This design was run with modified .lib files in place of the original ASAP7 PDK's. Gate delays, capacitances and power were changed (see the excerpt below), so these are not the results of the original ASAP7. The PDK's .lef, .gds and wire RC files are unchanged.

==> config.mk <==
export PLATFORM = asap7
export DESIGN_NAME = seq_detector_param
export DESIGN_NICKNAME = d
export VERILOG_FILES = /design/src/rtl/seqdet_pkg.sv /design/src/rtl/seqdet_pattern_match.sv /design/src/rtl/seq_detector_param.sv
export SDC_FILE = /design/constraint.sdc
export NUM_CORES = 1
export LEC_CHECK = 0
export ABC_AREA = 1
export BUFFER_PORTS_ARGS = -buffer_cell BUFx2_ASAP7_75t_R
export CORE_MARGIN = 1
export CORE_UTILIZATION = 25
export CORNER = TC
export CTS_BUF_LIST = BUFx8_ASAP7_75t_R
export CTS_CLUSTER_DIAMETER = 30
export DETAILED_ROUTE_END_ITERATION = 8
export PLACE_DENSITY = 0.42
export SYNTH_ARGS = -nofsm -noshare
export SYNTH_HDL_FRONTEND = slang
export SYNTH_SLANG_ARGS = --single-unit
export TC_NLDM_LIB_FILES = /design/modified/asap7sc7p5t_AO_RVT_TT_nldm_211120.lib /design/modified/asap7sc7p5t_INVBUF_RVT_TT_nldm_220122.lib /design/modified/asap7sc7p5t_OA_RVT_TT_nldm_211120.lib /design/modified/asap7sc7p5t_SIMPLE_RVT_TT_nldm_211120.lib /design/modified/asap7sc7p5t_SEQ_RVT_TT_nldm_220123.lib
==> constraint.sdc <==
# times in ps, capacitances in fF
create_clock -name Clock -period 190 [get_ports Clock]
set_input_delay 19 -clock Clock [delete_from_list [all_inputs] [get_ports Clock]]
set_output_delay 19 -clock Clock [all_outputs]
set_load 2 [all_outputs]
==> src/rtl/seqdet_pkg.sv <==
// Shared types for the serial sequence detector: combine-mode enum and the
// flag combine function used by the top level.
package seqdet_pkg;

    typedef enum logic [1:0] {
        MODE_RUN = 2'd0,
        MODE_PAT = 2'd1,
        MODE_OR  = 2'd2,
        MODE_AND = 2'd3
    } mode_t;

    function automatic logic seqdet_combine(
        input mode_t mode,
        input logic  z_run,
        input logic  z_pat
    );
        logic z;
        case (mode)
            MODE_RUN: z = z_run;
            MODE_PAT: z = z_pat;
            MODE_OR:  z = z_run | z_pat;
            default:  z = z_run & z_pat;
        endcase
        return z;
    endfunction

endpackage

==> src/rtl/seqdet_pattern_match.sv <==
// Overlapping PAT_LEN-bit pattern matcher: history shift register, fill counter
// and registered z_pat flag. z_pat_nxt is the flag value the current sample would load.
module seqdet_pattern_match #(
    parameter int                 PAT_LEN = 4,
    parameter logic [PAT_LEN-1:0] PATTERN = 4'b1101
) (
    input  logic Clock,
    input  logic Resetn,
    input  logic En,
    input  logic Clear,
    input  logic w,
    output logic z_pat,
    output logic z_pat_nxt
);

    localparam int                FILL_W   = $clog2(PAT_LEN + 1);
    localparam logic [FILL_W-1:0] FILL_MAX = FILL_W'(PAT_LEN);

    logic [PAT_LEN-1:0] r_hist;
    logic [FILL_W-1:0]  r_fill;
    logic               r_z_pat;

    logic [PAT_LEN-1:0] w_hist_nxt;
    logic [FILL_W-1:0]  w_fill_nxt;

    assign w_hist_nxt = {r_hist[PAT_LEN-2:0], w};
    assign w_fill_nxt = (r_fill == FILL_MAX) ? r_fill : r_fill + 1'b1;
    // The fill gate keeps reset zeros in the history from matching an all-zero pattern.
    assign z_pat_nxt  = (w_fill_nxt == FILL_MAX) && (w_hist_nxt == PATTERN);

    always_ff @(posedge Clock or negedge Resetn) begin
        if (!Resetn) begin
            r_hist  <= '0;
            r_fill  <= '0;
            r_z_pat <= 1'b0;
        end else if (Clear) begin
            r_hist  <= '0;
            r_fill  <= '0;
            r_z_pat <= 1'b0;
        end else if (En) begin
            r_hist  <= w_hist_nxt;
            r_fill  <= w_fill_nxt;
            r_z_pat <= z_pat_nxt;
        end
    end

    assign z_pat = r_z_pat;

endmodule

==> src/rtl/seq_detector_param.sv <==
// Parametrised serial run/pattern detector with selectable combine mode.
// Define SEQDET_HITCNT_EN to add the saturating HitCount port and counter.
module seq_detector_param
    import seqdet_pkg::*;
#(
    parameter int                 RUN_LEN = 4,
    parameter int                 PAT_LEN = 4,
    parameter logic [PAT_LEN-1:0] PATTERN = 4'b1101,
    parameter int                 CNT_W   = 8
) (
    input  logic                         Clock,
    input  logic                         Resetn,
    input  logic                         En,
    input  logic                         Clear,
    input  logic                         w,
    input  mode_t                        Mode,
    output logic                         z,
    output logic                         z_run,
    output logic                         z_pat,
    output logic [$clog2(RUN_LEN+1)-1:0] RunCount
`ifdef SEQDET_HITCNT_EN
    ,
    output logic [CNT_W-1:0]             HitCount
`endif
);

    localparam int               RUN_W   = $clog2(RUN_LEN + 1);
    localparam logic [RUN_W-1:0] RUN_MAX = RUN_W'(RUN_LEN);

    generate
        if (RUN_LEN < 1 || PAT_LEN < 2 || CNT_W < 1) begin : g_bad_param
            $error("seq_detector_param: need RUN_LEN>=1, PAT_LEN>=2, CNT_W>=1");
        end
    endgenerate

    logic [RUN_W-1:0] r_run_cnt;
    logic             r_z_run;
    logic [RUN_W-1:0] w_run_nxt;
    logic             w_z_run_nxt;
    logic             w_z_pat;
    logic             w_z_pat_nxt;

    assign w_run_nxt   = !w ? '0 : ((r_run_cnt == RUN_MAX) ? r_run_cnt : r_run_cnt + 1'b1);
    assign w_z_run_nxt = (w_run_nxt == RUN_MAX);

    always_ff @(posedge Clock or negedge Resetn) begin
        if (!Resetn) begin
            r_run_cnt <= '0;
            r_z_run   <= 1'b0;
        end else if (Clear) begin
            r_run_cnt <= '0;
            r_z_run   <= 1'b0;
        end else if (En) begin
            r_run_cnt <= w_run_nxt;
            r_z_run   <= w_z_run_nxt;
        end
    end

    seqdet_pattern_match #(
        .PAT_LEN (PAT_LEN),
        .PATTERN (PATTERN)
    ) u_pat (
        .Clock     (Clock),
        .Resetn    (Resetn),
        .En        (En),
        .Clear     (Clear),
        .w         (w),
        .z_pat     (w_z_pat),
        .z_pat_nxt (w_z_pat_nxt)
    );

    // Mode acts only on the output mux, so switching it never disturbs detector history.
    assign z        = seqdet_combine(Mode, r_z_run, w_z_pat);
    assign z_run    = r_z_run;
    assign z_pat    = w_z_pat;
    assign RunCount = r_run_cnt;

`ifdef SEQDET_HITCNT_EN
    logic [CNT_W-1:0] r_hit_cnt;
    logic             w_hit;

    // A hit is the z value the current sample loads, judged under the present Mode.
    assign w_hit = seqdet_combine(Mode, w_z_run_nxt, w_z_pat_nxt);

    always_ff @(posedge Clock or negedge Resetn) begin
        if (!Resetn) begin
            r_hit_cnt <= '0;
        end else if (Clear) begin
            r_hit_cnt <= '0;
        end else if (En && w_hit && (r_hit_cnt != {CNT_W{1'b1}})) begin
            r_hit_cnt <= r_hit_cnt + 1'b1;
        end
    end

    assign HitCount = r_hit_cnt;
`endif

endmodule
==> asap7_excerpts/config.mk <==
# From asap7/config.mk (excerpt)
# The design's config.mk overrides what is set with ?=.
export DONT_USE_CELLS          = *x1p*_ASAP7* *xp*_ASAP7*
export DONT_USE_CELLS          += SDF* ICG*
export IO_PLACER_H             ?= M4
export IO_PLACER_V             ?= M5
export PLACE_DENSITY ?= 0.60
export MIN_ROUTING_LAYER       ?= M2
export MIN_CLK_ROUTING_LAYER   ?= M4
export MAX_ROUTING_LAYER       ?= M7
==> asap7_excerpts/tech.lef <==
# From asap7/lef/asap7_tech_1x_201209.lef (excerpt)
LAYER M1
  TYPE ROUTING ;
  DIRECTION VERTICAL ;
  PITCH 0.036 ;
  WIDTH 0.018 ;
END M1
LAYER M2
  TYPE ROUTING ;
  DIRECTION HORIZONTAL ;
  WIDTH 0.018 ;
  PITCH 0.045 0.036 ;
END M2
LAYER M3
  TYPE ROUTING ;
  DIRECTION VERTICAL ;
  PITCH 0.036 ;
  WIDTH 0.018 ;
END M3
LAYER M4
  TYPE ROUTING ;
  DIRECTION HORIZONTAL ;
  PITCH 0.048 ;
  WIDTH 0.024 ;
END M4
LAYER M5
  TYPE ROUTING ;
  DIRECTION VERTICAL ;
  PITCH 0.048 ;
  WIDTH 0.024 ;
END M5
LAYER M6
  TYPE ROUTING ;
  DIRECTION HORIZONTAL ;
  PITCH 0.064 ;
  WIDTH 0.032 ;
END M6
LAYER M7
  TYPE ROUTING ;
  DIRECTION VERTICAL ;
  PITCH 0.064 ;
  WIDTH 0.032 ;
  TYPE ROUTING ;
  DIRECTION VERTICAL ;
END M7
# From asap7/lef/asap7sc7p5t_28_R_1x_220121a.lef (excerpt)
SITE asap7sc7p5t
  CLASS CORE ;
  SIZE 0.054 BY 0.270 ;
END asap7sc7p5t
==> asap7_excerpts/setRC.tcl <==
# From asap7/setRC.tcl (excerpt)
# Resistance in kohm and capacitance in fF, per um of wire. Final timing uses extracted values instead.
set_layer_rc -layer M2 -resistance 4.62311E-02 -capacitance 1.84542E-01
set_layer_rc -layer M3 -resistance 3.63251E-02 -capacitance 1.53955E-01
set_layer_rc -layer M4 -resistance 2.03083E-02 -capacitance 1.89434E-01
set_layer_rc -layer M5 -resistance 1.93005E-02 -capacitance 1.71593E-01
set_layer_rc -layer M6 -resistance 1.18619E-02 -capacitance 1.76146E-01
set_layer_rc -layer M7 -resistance 1.25311E-02 -capacitance 1.47030E-01
set_wire_rc -signal -resistance 3.23151E-02 -capacitance 1.73323E-01
set_wire_rc -clock -resistance 5.13971E-02 -capacitance 1.44549E-01
==> asap7_excerpts/modified/cells.lib <==
/* modified .lib (not the original values) */
/* An excerpt, not the whole library; the values are the modified ones that the flow read. It holds,
   for a selection of cell families, the type with the most total area after synthesis (run 1). Some
   cells of the worst setup path after synthesis (run 1) are included. Delay tables are given for
   some arcs of that path, cut to the rows and columns near its slews and loads. Of an arc's
   conditions, only those that set its delay on the path are kept. Further tables are examples, with
   their first few index points only. All files have the units and conditions of the first. Other
   cells, attributes and tables are omitted. */
/* /design/modified/asap7sc7p5t_AO_RVT_TT_nldm_211120.lib (modified) */
library (asap7sc7p5t_AO_RVT_TT_nldm_211120) {
  delay_model : table_lookup;
  capacitive_load_unit (1,ff);
  leakage_power_unit : "1pW";
  time_unit : "1ps";
  voltage_unit : "1V";
  input_threshold_pct_fall : 50;
  input_threshold_pct_rise : 50;
  nom_voltage : 0.7;
  output_threshold_pct_fall : 50;
  output_threshold_pct_rise : 50;
  slew_lower_threshold_pct_fall : 10;
  slew_lower_threshold_pct_rise : 10;
  slew_upper_threshold_pct_fall : 90;
  slew_upper_threshold_pct_rise : 90;
  lu_table_template (delay_template_7x7_x1) {
    variable_1 : input_net_transition;
    variable_2 : total_output_net_capacitance;
  }
  cell (AO21x1_ASAP7_75t_R) {
    area : 0.08748;
    leakage_power () {
      value : 60.6665;
    }
    pin (Y) {
      direction : output;
      function : "(A1 * A2) + (B)";
      max_capacitance : 46.08;
      timing () {
        related_pin : "A1";
        timing_sense : positive_unate;
        timing_type : combinational;
        cell_rise (delay_template_7x7_x1) {
          index_1 ("5, 10");
          index_2 ("0.72, 1.44");
          values ( \
            "10.602, 12.6828", \
            "11.3064, 13.3863" \
          );
        }
      }
    }
    pin (A1) {
      direction : input;
      capacitance : 0.67835;
      rise_capacitance : 0.67835;
      fall_capacitance : 0.667924;
    }
    pin (A2) {
      direction : input;
      capacitance : 0.695424;
      rise_capacitance : 0.695424;
      fall_capacitance : 0.694924;
    }
    pin (B) {
      direction : input;
      capacitance : 0.696299;
      rise_capacitance : 0.688702;
      fall_capacitance : 0.696299;
    }
  }
}
/* /design/modified/asap7sc7p5t_INVBUF_RVT_TT_nldm_220122.lib (modified) */
library (asap7sc7p5t_INVBUF_RVT_TT_nldm_211120) {
  lu_table_template (delay_template_7x7_x1) {
    variable_1 : input_net_transition;
    variable_2 : total_output_net_capacitance;
  }
  cell (INVx2_ASAP7_75t_R) {
    area : 0.05832;
    leakage_power () {
      value : 107.434;
    }
    pin (Y) {
      direction : output;
      function : "!A";
      max_capacitance : 92.16;
      timing () {
        related_pin : "A";
        timing_sense : negative_unate;
        timing_type : combinational;
        cell_rise (delay_template_7x7_x1) {
          index_1 ("5, 10, 20");
          index_2 ("1.44, 2.88, 5.76");
          values ( \
            "5.32465, 7.72009, 12.4679", \
            "6.78907, 9.17367, 13.8915", \
            "9.07797, 12.1517, 17.04" \
          );
        }
      }
    }
    pin (A) {
      direction : input;
      capacitance : 1.70572;
      rise_capacitance : 1.70572;
      fall_capacitance : 1.704;
    }
  }
}
/* /design/modified/asap7sc7p5t_OA_RVT_TT_nldm_211120.lib (modified) */
library (asap7sc7p5t_OA_RVT_TT_nldm_211120) {
  lu_table_template (delay_template_7x7_x1) {
    variable_1 : input_net_transition;
    variable_2 : total_output_net_capacitance;
  }
  power_lut_template (power_template_7x7_x1) {
    variable_1 : input_transition_time;
    variable_2 : total_output_net_capacitance;
  }
  cell (OAI22x1_ASAP7_75t_R) {
    area : 0.1458;
    leakage_power () {
      value : 89.7314;
    }
    pin (Y) {
      direction : output;
      function : "(!A1 * !A2) + (!B1 * !B2)";
      max_capacitance : 46.08;
      timing () {
        related_pin : "A2";
        timing_sense : negative_unate;
        timing_type : combinational;
        when : "(!A1 * B1 * !B2)";
        cell_rise (delay_template_7x7_x1) {
          index_1 ("5, 10, 20, 40");
          index_2 ("0.72, 1.44");
          values ( \
            "6.23804, 8.07366", \
            "7.11925, 8.96523", \
            "8.95724, 10.8803", \
            "11.4925, 14.1049" \
          );
        }
      }
      internal_power () {
        related_pin : "B2";
        when : "(!A1 * A2 * !B1)";
        rise_power (power_template_7x7_x1) {
          index_1 ("5, 10");
          index_2 ("0.72, 1.44");
          values ( \
            "0.524546, 0.525691", \
            "0.516242, 0.516442" \
          );
        }
      }
    }
    pin (A1) {
      direction : input;
      capacitance : 1.22011;
      rise_capacitance : 1.20181;
      fall_capacitance : 1.22011;
    }
    pin (A2) {
      direction : input;
      capacitance : 1.37735;
      rise_capacitance : 1.37735;
      fall_capacitance : 1.37517;
    }
    pin (B1) {
      direction : input;
      capacitance : 1.11577;
      rise_capacitance : 1.11386;
      fall_capacitance : 1.11577;
    }
    pin (B2) {
      direction : input;
      capacitance : 1.27884;
      rise_capacitance : 1.27884;
      fall_capacitance : 1.26118;
    }
  }
}
/* /design/modified/asap7sc7p5t_SIMPLE_RVT_TT_nldm_211120.lib (modified) */
library (asap7sc7p5t_SIMPLE_RVT_TT_nldm_211120) {
  lu_table_template (delay_template_7x7_x1) {
    variable_1 : input_net_transition;
    variable_2 : total_output_net_capacitance;
  }
  power_lut_template (power_template_7x7_x1) {
    variable_1 : input_transition_time;
    variable_2 : total_output_net_capacitance;
  }
  cell (NAND2x1_ASAP7_75t_R) {
    area : 0.08748;
    leakage_power () {
      value : 47.4425;
    }
    pin (Y) {
      direction : output;
      function : "(!A) + (!B)";
      max_capacitance : 46.08;
      timing () {
        related_pin : "A";
        timing_sense : negative_unate;
        timing_type : combinational;
        cell_rise (delay_template_7x7_x1) {
          index_1 ("5, 10");
          index_2 ("0.72, 1.44");
          values ( \
            "7.1602, 9.2055", \
            "8.34382, 10.4563" \
          );
        }
      }
      internal_power () {
        related_pin : "B";
        rise_power (power_template_7x7_x1) {
          index_1 ("5, 10");
          index_2 ("0.72, 1.44, 2.88");
          values ( \
            "0.215223, 0.223785, 0.230719", \
            "0.206756, 0.213464, 0.221223" \
          );
        }
      }
    }
    pin (A) {
      direction : input;
      capacitance : 1.19812;
      rise_capacitance : 1.19812;
      fall_capacitance : 1.1543;
    }
    pin (B) {
      direction : input;
      capacitance : 1.1983;
      rise_capacitance : 1.1965;
      fall_capacitance : 1.1983;
    }
  }
  cell (NOR3x1_ASAP7_75t_R) {
    area : 0.16038;
    leakage_power () {
      value : 91.8123;
    }
    pin (Y) {
      direction : output;
      function : "(!A * !B * !C)";
      max_capacitance : 46.08;
      timing () {
        related_pin : "A";
        timing_sense : negative_unate;
        timing_type : combinational;
        cell_rise (delay_template_7x7_x1) {
          index_1 ("5, 10");
          index_2 ("0.72, 1.44");
          values ( \
            "6.68925, 8.8703", \
            "7.67237, 9.91391" \
          );
        }
      }
    }
    pin (A) {
      direction : input;
      capacitance : 1.43427;
      rise_capacitance : 1.43427;
      fall_capacitance : 1.43091;
    }
    pin (B) {
      direction : input;
      capacitance : 1.39325;
      rise_capacitance : 1.3374;
      fall_capacitance : 1.39325;
    }
    pin (C) {
      direction : input;
      capacitance : 1.34637;
      rise_capacitance : 1.28462;
      fall_capacitance : 1.34637;
    }
  }
  cell (TIEHIx1_ASAP7_75t_R) {
    area : 0.04374;
    leakage_power () {
      value : 0.569941;
    }
    pin (H) {
      direction : output;
      function : "1";
    }
  }
  cell (XNOR2x2_ASAP7_75t_R) {
    area : 0.16038;
    leakage_power () {
      value : 234.172;
    }
    pin (Y) {
      direction : output;
      function : "(A * B) + (!A * !B)";
      max_capacitance : 92.16;
      timing () {
        related_pin : "B";
        timing_sense : negative_unate;
        timing_type : combinational;
        when : "!A";
        cell_fall (delay_template_7x7_x1) {
          index_1 ("40, 80");
          index_2 ("1.44, 2.88");
          values ( \
            "37.9456, 41.2216", \
            "43.012, 46.2643" \
          );
        }
      }
    }
    pin (A) {
      direction : input;
      capacitance : 0.962928;
      rise_capacitance : 0.958709;
      fall_capacitance : 0.962928;
    }
    pin (B) {
      direction : input;
      capacitance : 0.930945;
      rise_capacitance : 0.930945;
      fall_capacitance : 0.827412;
    }
  }
}
/* /design/modified/asap7sc7p5t_SEQ_RVT_TT_nldm_220123.lib (modified) */
library (asap7sc7p5t_SEQ_RVT_TT_nldm_220123) {
  lu_table_template (delay_template_7x7) {
    variable_1 : input_net_transition;
    variable_2 : total_output_net_capacitance;
  }
  power_lut_template (passive_power_template_7x1) {
    variable_1 : input_transition_time;
  }
  cell (DFFASRHQNx1_ASAP7_75t_R) {
    area : 0.37908;
    leakage_power () {
      value : 294.326;
    }
    pin (QN) {
      direction : output;
      function : "IQN";
      max_capacitance : 46.08;
      timing () {
        related_pin : "CLK";
        timing_sense : non_unate;
        timing_type : rising_edge;
        cell_rise (delay_template_7x7) {
          index_1 ("5, 10");
          index_2 ("2.88, 5.76");
          values ( \
            "70.2017, 85.4374", \
            "72.0688, 87.3055" \
          );
        }
      }
    }
    pin (CLK) {
      direction : input;
      capacitance : 0.462899;
      rise_capacitance : 0.462899;
      fall_capacitance : 0.461096;
      internal_power () {
        when : "(!D * !RESETN * !SETN * !QN)";
        rise_power (passive_power_template_7x1) {
          index_1 ("5, 10");
          values ( \
            "0.293715, 0.290519" \
          );
        }
      }
    }
    pin (D) {
      direction : input;
      capacitance : 0.561679;
      rise_capacitance : 0.561679;
      fall_capacitance : 0.558755;
    }
    pin (RESETN) {
      direction : input;
      capacitance : 0.73979;
      rise_capacitance : 0.73979;
      fall_capacitance : 0.737324;
    }
    pin (SETN) {
      direction : input;
      capacitance : 1.07945;
      rise_capacitance : 1.07724;
      fall_capacitance : 1.07945;
    }
    ff (IQN,IQNN) {
      clear : "!SETN";
      clocked_on : "CLK";
      next_state : "!D";
      preset : "!RESETN";
    }
  }
}
(results with the modified .lib)
* Cells and area after synthesis (run 1), for the excerpt's cell types
Cells by type:
- DFFASRHQNx1 | count 11, total area 4.170 um^2
- OAI22x1 | count 6, total area 0.875 um^2
- NAND2x1 | count 6, total area 0.525 um^2
- NOR3x1 | count 3, total area 0.481 um^2
- AO21x1 | count 4, total area 0.350 um^2
- INVx2 | count 6, total area 0.350 um^2
- XNOR2x2 | count 2, total area 0.321 um^2
- TIEHIx1 | count 1, total area 0.044 um^2
- types not in the excerpt (8) | count 19, total area 1.837 um^2
- total | count 58, total area 8.952 um^2

* Worst setup path after synthesis (run 1), arc by arc
Ideal clock, no wire load.
Start of the path: path kind register to register, clock arrival at the launching flip-flop 0.0 ps
Arc by arc:
- DFFASRHQNx1 | pins CLK->QN, edges rise->rise, input slew 0.0 ps, fanout 5, load 5.55 fF, arc delay 82.5 ps
- XNOR2x2 | pins B->Y, edges rise->fall, input slew 66.5 ps, fanout 2, load 2.57 fF, arc delay 43.9 ps
- OAI22x1 | pins A2->Y, edges fall->rise, input slew 15.0 ps, fanout 1, load 0.56 fF, arc delay 7.6 ps
End of the path: arrival time 134.0 ps, required time 163.4 ps, setup slack 29.4 ps

(results with the modified .lib)
==> results of run 1 <==
## where the power goes
| part | internal [uW] | total (uW) | switching [uW] |
|---|---|---|---|
| Clock | 52.7 | 78.4 | 25.8 |
| Sequential | 48.3 | 51.6 | 3.30 |
| Combinational | 10.9 | 28.0 | 17.1 |
## cells in the mapped netlist
master | instances | share of area (%)
AO21x1 | 4 | 3.9
AOI211x1 | 1 | 2.0
AOI21x1 | 1 | 1.3
DFFASRHQNx1 | 11 | 47
INVx1 | 6 | 2.9
INVx2 | 6 | 3.9
NAND2x1 | 6 | 5.9
NAND3x1 | 1 | 1.8
NOR2x1 | 2 | 2.0
NOR2x2 | 1 | 1.6
NOR3x1 | 3 | 5.4
OA21x2 | 1 | 1.1
OAI21x1 | 6 | 7.8
OAI22x1 | 6 | 9.8
TIEHIx1 | 1 | 0.49
XNOR2x2 | 2 | 3.6
## logic make-up (layout without fill, tap and decap cells)
logic type,after synthesis,count (layout),synth area share [%]
DFF,11,11,46.6
buffers and inverters,12,32,6.84
AOI/OAI and AO/OA,19,19,25.9
xor gates and xnor gates,2,2,3.58
other,1,11,0.489
and+or+nand+nor,13,13,16.6
## per-stage QoR
stage / worst slack, ps / utilization (%) / instances / area (sq um)
after floorplan: 29.4 / - / 68 / 9.39
after global placement: 26.3 / 34.6 / 124 / 11.7
after detailed placement: 24.6 / 34.6 / 124 / 11.7
after CTS: 8.11 / 36.8 / 130 / 12.4
after global routing: 4.80 / 36.8 / 130 / 12.4
final: 9.55 / 36.8 / 130 / 12.4
## worst max-delay path, delay by kind of cell, from the launching register on
family	cells	cell delay, ps
compound gates	2	24
buf+inv	2	38
flops	1	66
## final cells by class
| cell class | count | area (sq um) | share of cell area [%] |
|---|---|---|---|
| tie | 11 | 0.481 | 3.89 |
| multi-input combinational | 34 | 4.13 | 33.3 |
| clock inverter | 1 | 0.0437 | 0.353 |
| inverter | 12 | 0.612 | 4.95 |
| clock buffer | 3 | 0.525 | 4.24 |
| sequential | 11 | 4.17 | 33.7 |
| tap | 42 | 1.22 | 9.89 |
| timing repair buffer | 16 | 1.20 | 9.66 |
## cell usage in the layout, fill, tap and decap left out, drive strengths merged
| master | instances |
|---|---|
| AO21 | 4 |
| AOI21 | 1 |
| AOI211 | 1 |
| BUF | 19 |
| DFFASRHQN | 11 |
| INV | 13 |
| NAND2 | 6 |
| NAND3 | 1 |
| NOR2 | 3 |
| NOR3 | 3 |
| OA21 | 1 |
| OAI21 | 6 |
| OAI22 | 6 |
| TIEHI | 11 |
| XNOR2 | 2 |
## per-layer routing
| layer | track usage, % | wire [um] | vias up |
|---|---|---|---|
| M1 | - | - | 239 |
| M2 | 6.84 | 71 | 336 |
| M3 | 5.36 | 69 | 18 |
| M4 | 1.33 | 6 | 9 |
| M5 | 2.26 | 10 | 0 |
| M6 | 0 | 0 | 0 |
| M7 | 0 | 0 | - |
## worst paths after layout
kind | end | slack (ps) | cells after the start
worst max-delay path | z | 10 | 4
max in group asynchronous | u_pat.r_hist[0] | 172 | 3
min in group Clock | u_pat.z_pat | 8 | 4
worst max register to register | z_run | 27 | 3
worst min-delay path | RunCount[0] | 5 | 3
worst min register to register | u_pat.r_fill[2] | 59 | 1
## sequential cells by signal, summed over array words and instances (netlist names)
| register | count |
|---|---|
| u_pat.r_fill | 3 |
| u_pat.z_pat | 1 |
| RunCount | 3 |
| u_pat.r_hist | 3 |
| z_run | 1 |
## what timing repair did
| item | 4_1_cts | 5_1_grt |
|---|---|---|
| hold buffers | 2 | 0 |
| gates resized for setup | 0 | 0 |
| setup endpoints to repair | 0 | 0 |
| endpoints found under the hold margin | 11 | 0 |
==> run_results.csv, run 1 <==
group,metric,value,unit
run_status,status,"completed",
power,powerDensity,12800,mW/mm^2
floorplanning,std_cell_rows,21,
setup_path,cpPeakStageDelay,66,ps
setup_path,crit_required,171,ps
setup_path,path_max_fanout,3,
detailed_routing,drtIter0Drc,2,
place,port_buffers,12,
timing,tns,0,ps
timing,grt_setup_unrepaired,"false",
floorplanning,die_h,7.98,um
clocking,worstSkewPairLatency,33,ps
finish,antenna_cells,0,
yosys,synth_cells,58,
floorplanning,fp.dieW,7.98,um
clocking,clkSlewWorstSetupHoldPaths,9,ps
setup_path,cp-end-kind,"output pin",
worst_hold_path,hold_class,"in -> async",
global_routing,grt_usage,3.16,%
yosys,synth.avg_cell_area,0.154,sq um
timing,fmax,5540,MHz
timing,hold_viol,0,
power,power.total,158,uW
clocking,cts_tree,"built",
clocking,clock_tree.buffer_depth,2,
setup_path,regToRegStartpoint,"RunCount[1]",
timing,final_max_slew_viol_count,0,
finish,num-fill-cells,177,
floorplanning,design.core.area,33.7,sq um
place,place.gp.congestion,0.478,
timing,relSlewSlack,77.5,%
global_routing,grt_pass1_wl,248,um
timing,finClkSkew,1.00,ps
floorplanning,fp.dieArea,63.7,sq um
setup_path,crit_slowest_cell,"DFFASRHQNx1",
setup_path,worstPathArrival,161,ps
finish,area_growth,38.3,%
clocking,cts-root-buf,"BUFx8",
yosys,ys_warn_count,1,
power,ir_worst_vdd,2470,uV
detailed_routing,drc_errors,0,
yosys,yosysSeqAreaShare,46.6,%
clocking,cts_made_buffers,3,
timing,finalCritPeriodShare,95.0,%
floorplanning,start_util,26.6,%
timing,min_period,180,ps
setup_path,timing_worst_setup_path_type,"reg -> out",
yosys,synthDistinctLibCells,16,
clocking,cts_max_level,1,
power,p_leak,0.00671,uW
global_routing,grt_max_degree,12,
setup_path,startpoint,"u_pat.z_pat",
detailed_routing,drt_wl_total,156,um
timing,setup_viol,0,
setup_path,cp_cell_sequence,"INVx1, AOI211x1, AOI21x1, BUFx2",
finish,nNetsFinal,96,
job,maxCapViolCount,0,
detailed_routing,via_count,602,
place,hpwl,124,um
finish,drive_gt1_share,33.0,%
timing,tightest_slew,72.1,ps
global_routing,overflow,0,
clocking,postCtsSetupBuffers,0,
clocking,clkSinkCount,11,
detailed_routing,drtPass1Iterations,2,
floorplanning,ios,13,
yosys,ys_ff_latch,11,
global_routing,grt_pass1_vias,582,
yosys,synth_area,8.95,sq um
detailed_routing,wl_per_cell,1.20,um
detailed_routing,postRouteAntennaNets,0,
detailed_routing,routed_via_density,4.63,
timing,fin_hold_ws,5.17,ps
setup_path,cp-start-kind,"register",
(Power assumes the default switching activity.)
==> inputs of run 2 (changes only) <==
--- a/config.mk
+++ b/config.mk
@@ -5,7 +5,6 @@
 export SDC_FILE = /design/constraint.sdc
 export NUM_CORES = 1
 export LEC_CHECK = 0
-export ABC_AREA = 1
 export BUFFER_PORTS_ARGS = -buffer_cell BUFx2_ASAP7_75t_R
 export CORE_MARGIN = 1
 export CORE_UTILIZATION = 25
(results with the modified .lib)
==> run 2 against run 1 <==
Critical endpoint unchanged. Via count increased by 8.6%. Global-route usage increased by 0.42 points. Worst hold slack worse by 0.18 ps. Final area down 0.12%. Largest power group unchanged. Combinational power down 11%.
==> run_results.csv, run 2 <==
group,metric,value,unit
yosys,synth_largest_area_cell,"DFFASRHQNx1",
clocking,clkSlewWorstSetupHoldPaths,9,ps
yosys,ys_ff_latch,11,
detailed_routing,drt_wl_total,169,um
yosys,ys_top_cells_by_area,"DFFASRHQNx1 (47%), AO21x1 (6.8%), OA21x2 (5.7%), INVx1 (5.4%), OA211x2 (5.2%)",
power,powerDensity,12700,mW/mm^2
clocking,clkSinkCount,11,
timing,tightest_slew,65.3,ps
global_routing,grt_pass1_vias,606,
floorplanning,fp.dieW,7.98,um
setup_path,cp-start-kind,"register",
detailed_routing,routed_via_density,4.74,
detailed_routing,drc_errors,0,
clocking,cts_made_buffers,3,
job,maxCapViolCount,0,
yosys,synth_area,8.95,sq um
detailed_routing,wl_per_cell,1.22,um
yosys,synthDominantCellAreaShare,46.6,%
place,hpwl,131,um
setup_path,startpoint,"u_pat.z_pat",
yosys,synth.cells.most_frequent,"DFFASRHQNx1 (11), INVx1 (11), AO21x1 (7)",
finish,area_growth,38.1,%
detailed_routing,drtIter0Drc,4,
yosys,ys_warn_count,1,
setup_path,r2r_slack,14,ps
place,place.gp.congestion,0.467,
clocking,worstSkewPairLatency,33,ps
yosys,ys.flop_type,"DFFASRHQNx1",
yosys,synthDistinctLibCells,22,
place,pre_cts_slack,15.4,ps
timing,fin_ws,13.2,ps
run_status,status,"completed",
timing,min_period,177,ps
setup_path,worstReg2RegEnd,"RunCount[1]",
setup_path,cp-end-kind,"output pin",
timing,setup_viol,0,
floorplanning,fp.dieArea,63.7,sq um
floorplanning,start_util,26.6,%
clocking,cts-resized-gates,0,
floorplanning,die_h,7.98,um
clocking,cts_max_level,1,
floorplanning,ios,13,
clocking,cts-root-buf,"BUFx8",
finish,final_common_cell,"BUFx2",
finish,drive_gt1_share,37.5,%
global_routing,grt_usage,3.59,%
power,ir_worst_vdd,3730,uV
timing,finClkSkew,0.759,ps
yosys,synth.avg_cell_area,0.136,sq um
timing,grt_setup_unrepaired,"false",
setup_path,crit_required,171,ps
clocking,clock_tree.buffer_depth,2,
yosys,ys_async_sr_fraction,100,%
yosys,synth_cells,66,
setup_path,timing_worst_setup_path_type,"reg -> out",
timing,fmax,5660,MHz
worst_hold_path,hold_class,"in -> async",
setup_path,path_max_fanout,3,
finish,nNetsFinal,104,
finish,antenna_cells,0,
global_routing,grt_max_degree,12,
setup_path,regToRegStartpoint,"RunCount[0]",
timing,tns,0,ps
global_routing,overflow,0,
setup_path,worstPathArrival,158,ps
detailed_routing,drtPass1Iterations,2,
clocking,cts_tree,"built",
floorplanning,design.core.area,33.7,sq um
detailed_routing,postRouteAntennaNets,0,
floorplanning,std_cell_rows,21,
place,port_buffers,12,
timing,final_max_slew_viol_count,0,
timing,finalCritPeriodShare,93.1,%
global_routing,grt_pass1_wl,288,um
setup_path,reg2reg_depth,4,
clocking,postCtsSetupBuffers,0,
clocking,holdBufCountCts,3,
timing,hold_viol,0,
timing,relSlewSlack,79.6,%
finish,utilization,36.7,%
yosys,yosysSeqAreaShare,46.6,%
setup_path,crit_end,"z",
detailed_routing,via_count,654,
power,p_leak,0.00742,uW
finish,layout_common_cells,"BUFx2 (15), INVx1 (12), DFFASRHQNx1 (11), TIEHIx1 (11), AO21x1 (7)",
[run 2: changes by cell type in the layout (fill, tap and decap cells not counted), sizes merged, moves of 3 or more]
cell / before / now
AO21: 4 / 7
OA211: 0 / 4
AND2: 0 / 3
NOR3: 3 / 0
NAND2: 6 / 3
OA21: 1 / 5
OR3: 0 / 3
OAI21: 6 / 1
OAI22: 6 / 0
AND3: 0 / 3
[run 2: worst min path at each step]
| stage | from | slack (ps) | to |
|---|---|---|---|
| 3_3_place_gp | Resetn | 17 | u_pat.r_hist[2] |
| 5_1_grt | Clear | 6 | z_run |
| 3_5_place_dp | Resetn | 17 | u_pat.r_hist[2] |
| 2_1_floorplan | Resetn | -4 | RunCount[0] |
| 4_1_cts | Clear | 5 | z_run |
| 6_report | Resetn | 5 | u_pat.r_hist[2] |
[run 2: layer usage]
layer  GRT usage [%]  vias to the layer above  routed length [um]
M1                 -                      263                   -
M2              7.93                      351                  73
M3              6.53                       30                  77
M4              1.77                       10                  11
M5              1.46                        0                   7
M6                 0                        0                   0
M7                 0                        -                   0
[run 2: cell type report]
cell class / instances / area, sq um
multi-input cells: 40 / 4.04
tie cells: 11 / 0.481
flip-flops and latches: 11 / 4.17
clock buffers: 3 / 0.525
fillers: 175 / 21.3
clock inverters: 1 / 0.0437
repair buffers: 17 / 1.27
well taps: 42 / 1.22
inverters: 13 / 0.612
[run 2: worst max-delay path, stage by stage, from the launching register on]
cell and delay (ps):
DFFASRHQNx1 78, INVx1 18, AO21x1 12, BUFx2 15
[run 2: per-stage QoR]
stage	area, sq um	total power (uW)	instances	hold slack, ps
3_3_place_gp	11.6	76.9	131	16.6
6_report	12.4	157	138	4.99
4_1_cts	12.4	159	138	5.07
3_5_place_dp	11.6	76.9	131	16.8
5_1_grt	12.4	162	138	6.09
2_1_floorplan	9.39	68.9	76	-3.86
[run 2: cells by family (layout without fill, tap and decap cells)]
kind of cell           after synthesis  in the layout  synth area share, %
AO/OA/AOI/OAI                       19             19                 21.7
XOR/XNOR                             2              2                 3.75
buffers and inverters               14             34                 7.82
AND/OR/NAND/NOR                     19             19                 19.7
other                                1             11                0.489
flip-flops                          11             11                 46.6
[run 2: report_power, final]
group          leakage, uW  switching, uW  total (uW)  internal, uW
Clock             0.000765           26.9        79.6          52.7
Sequential         0.00166           2.70        52.0          49.3
Combinational      0.00500           13.4        25.0          11.5
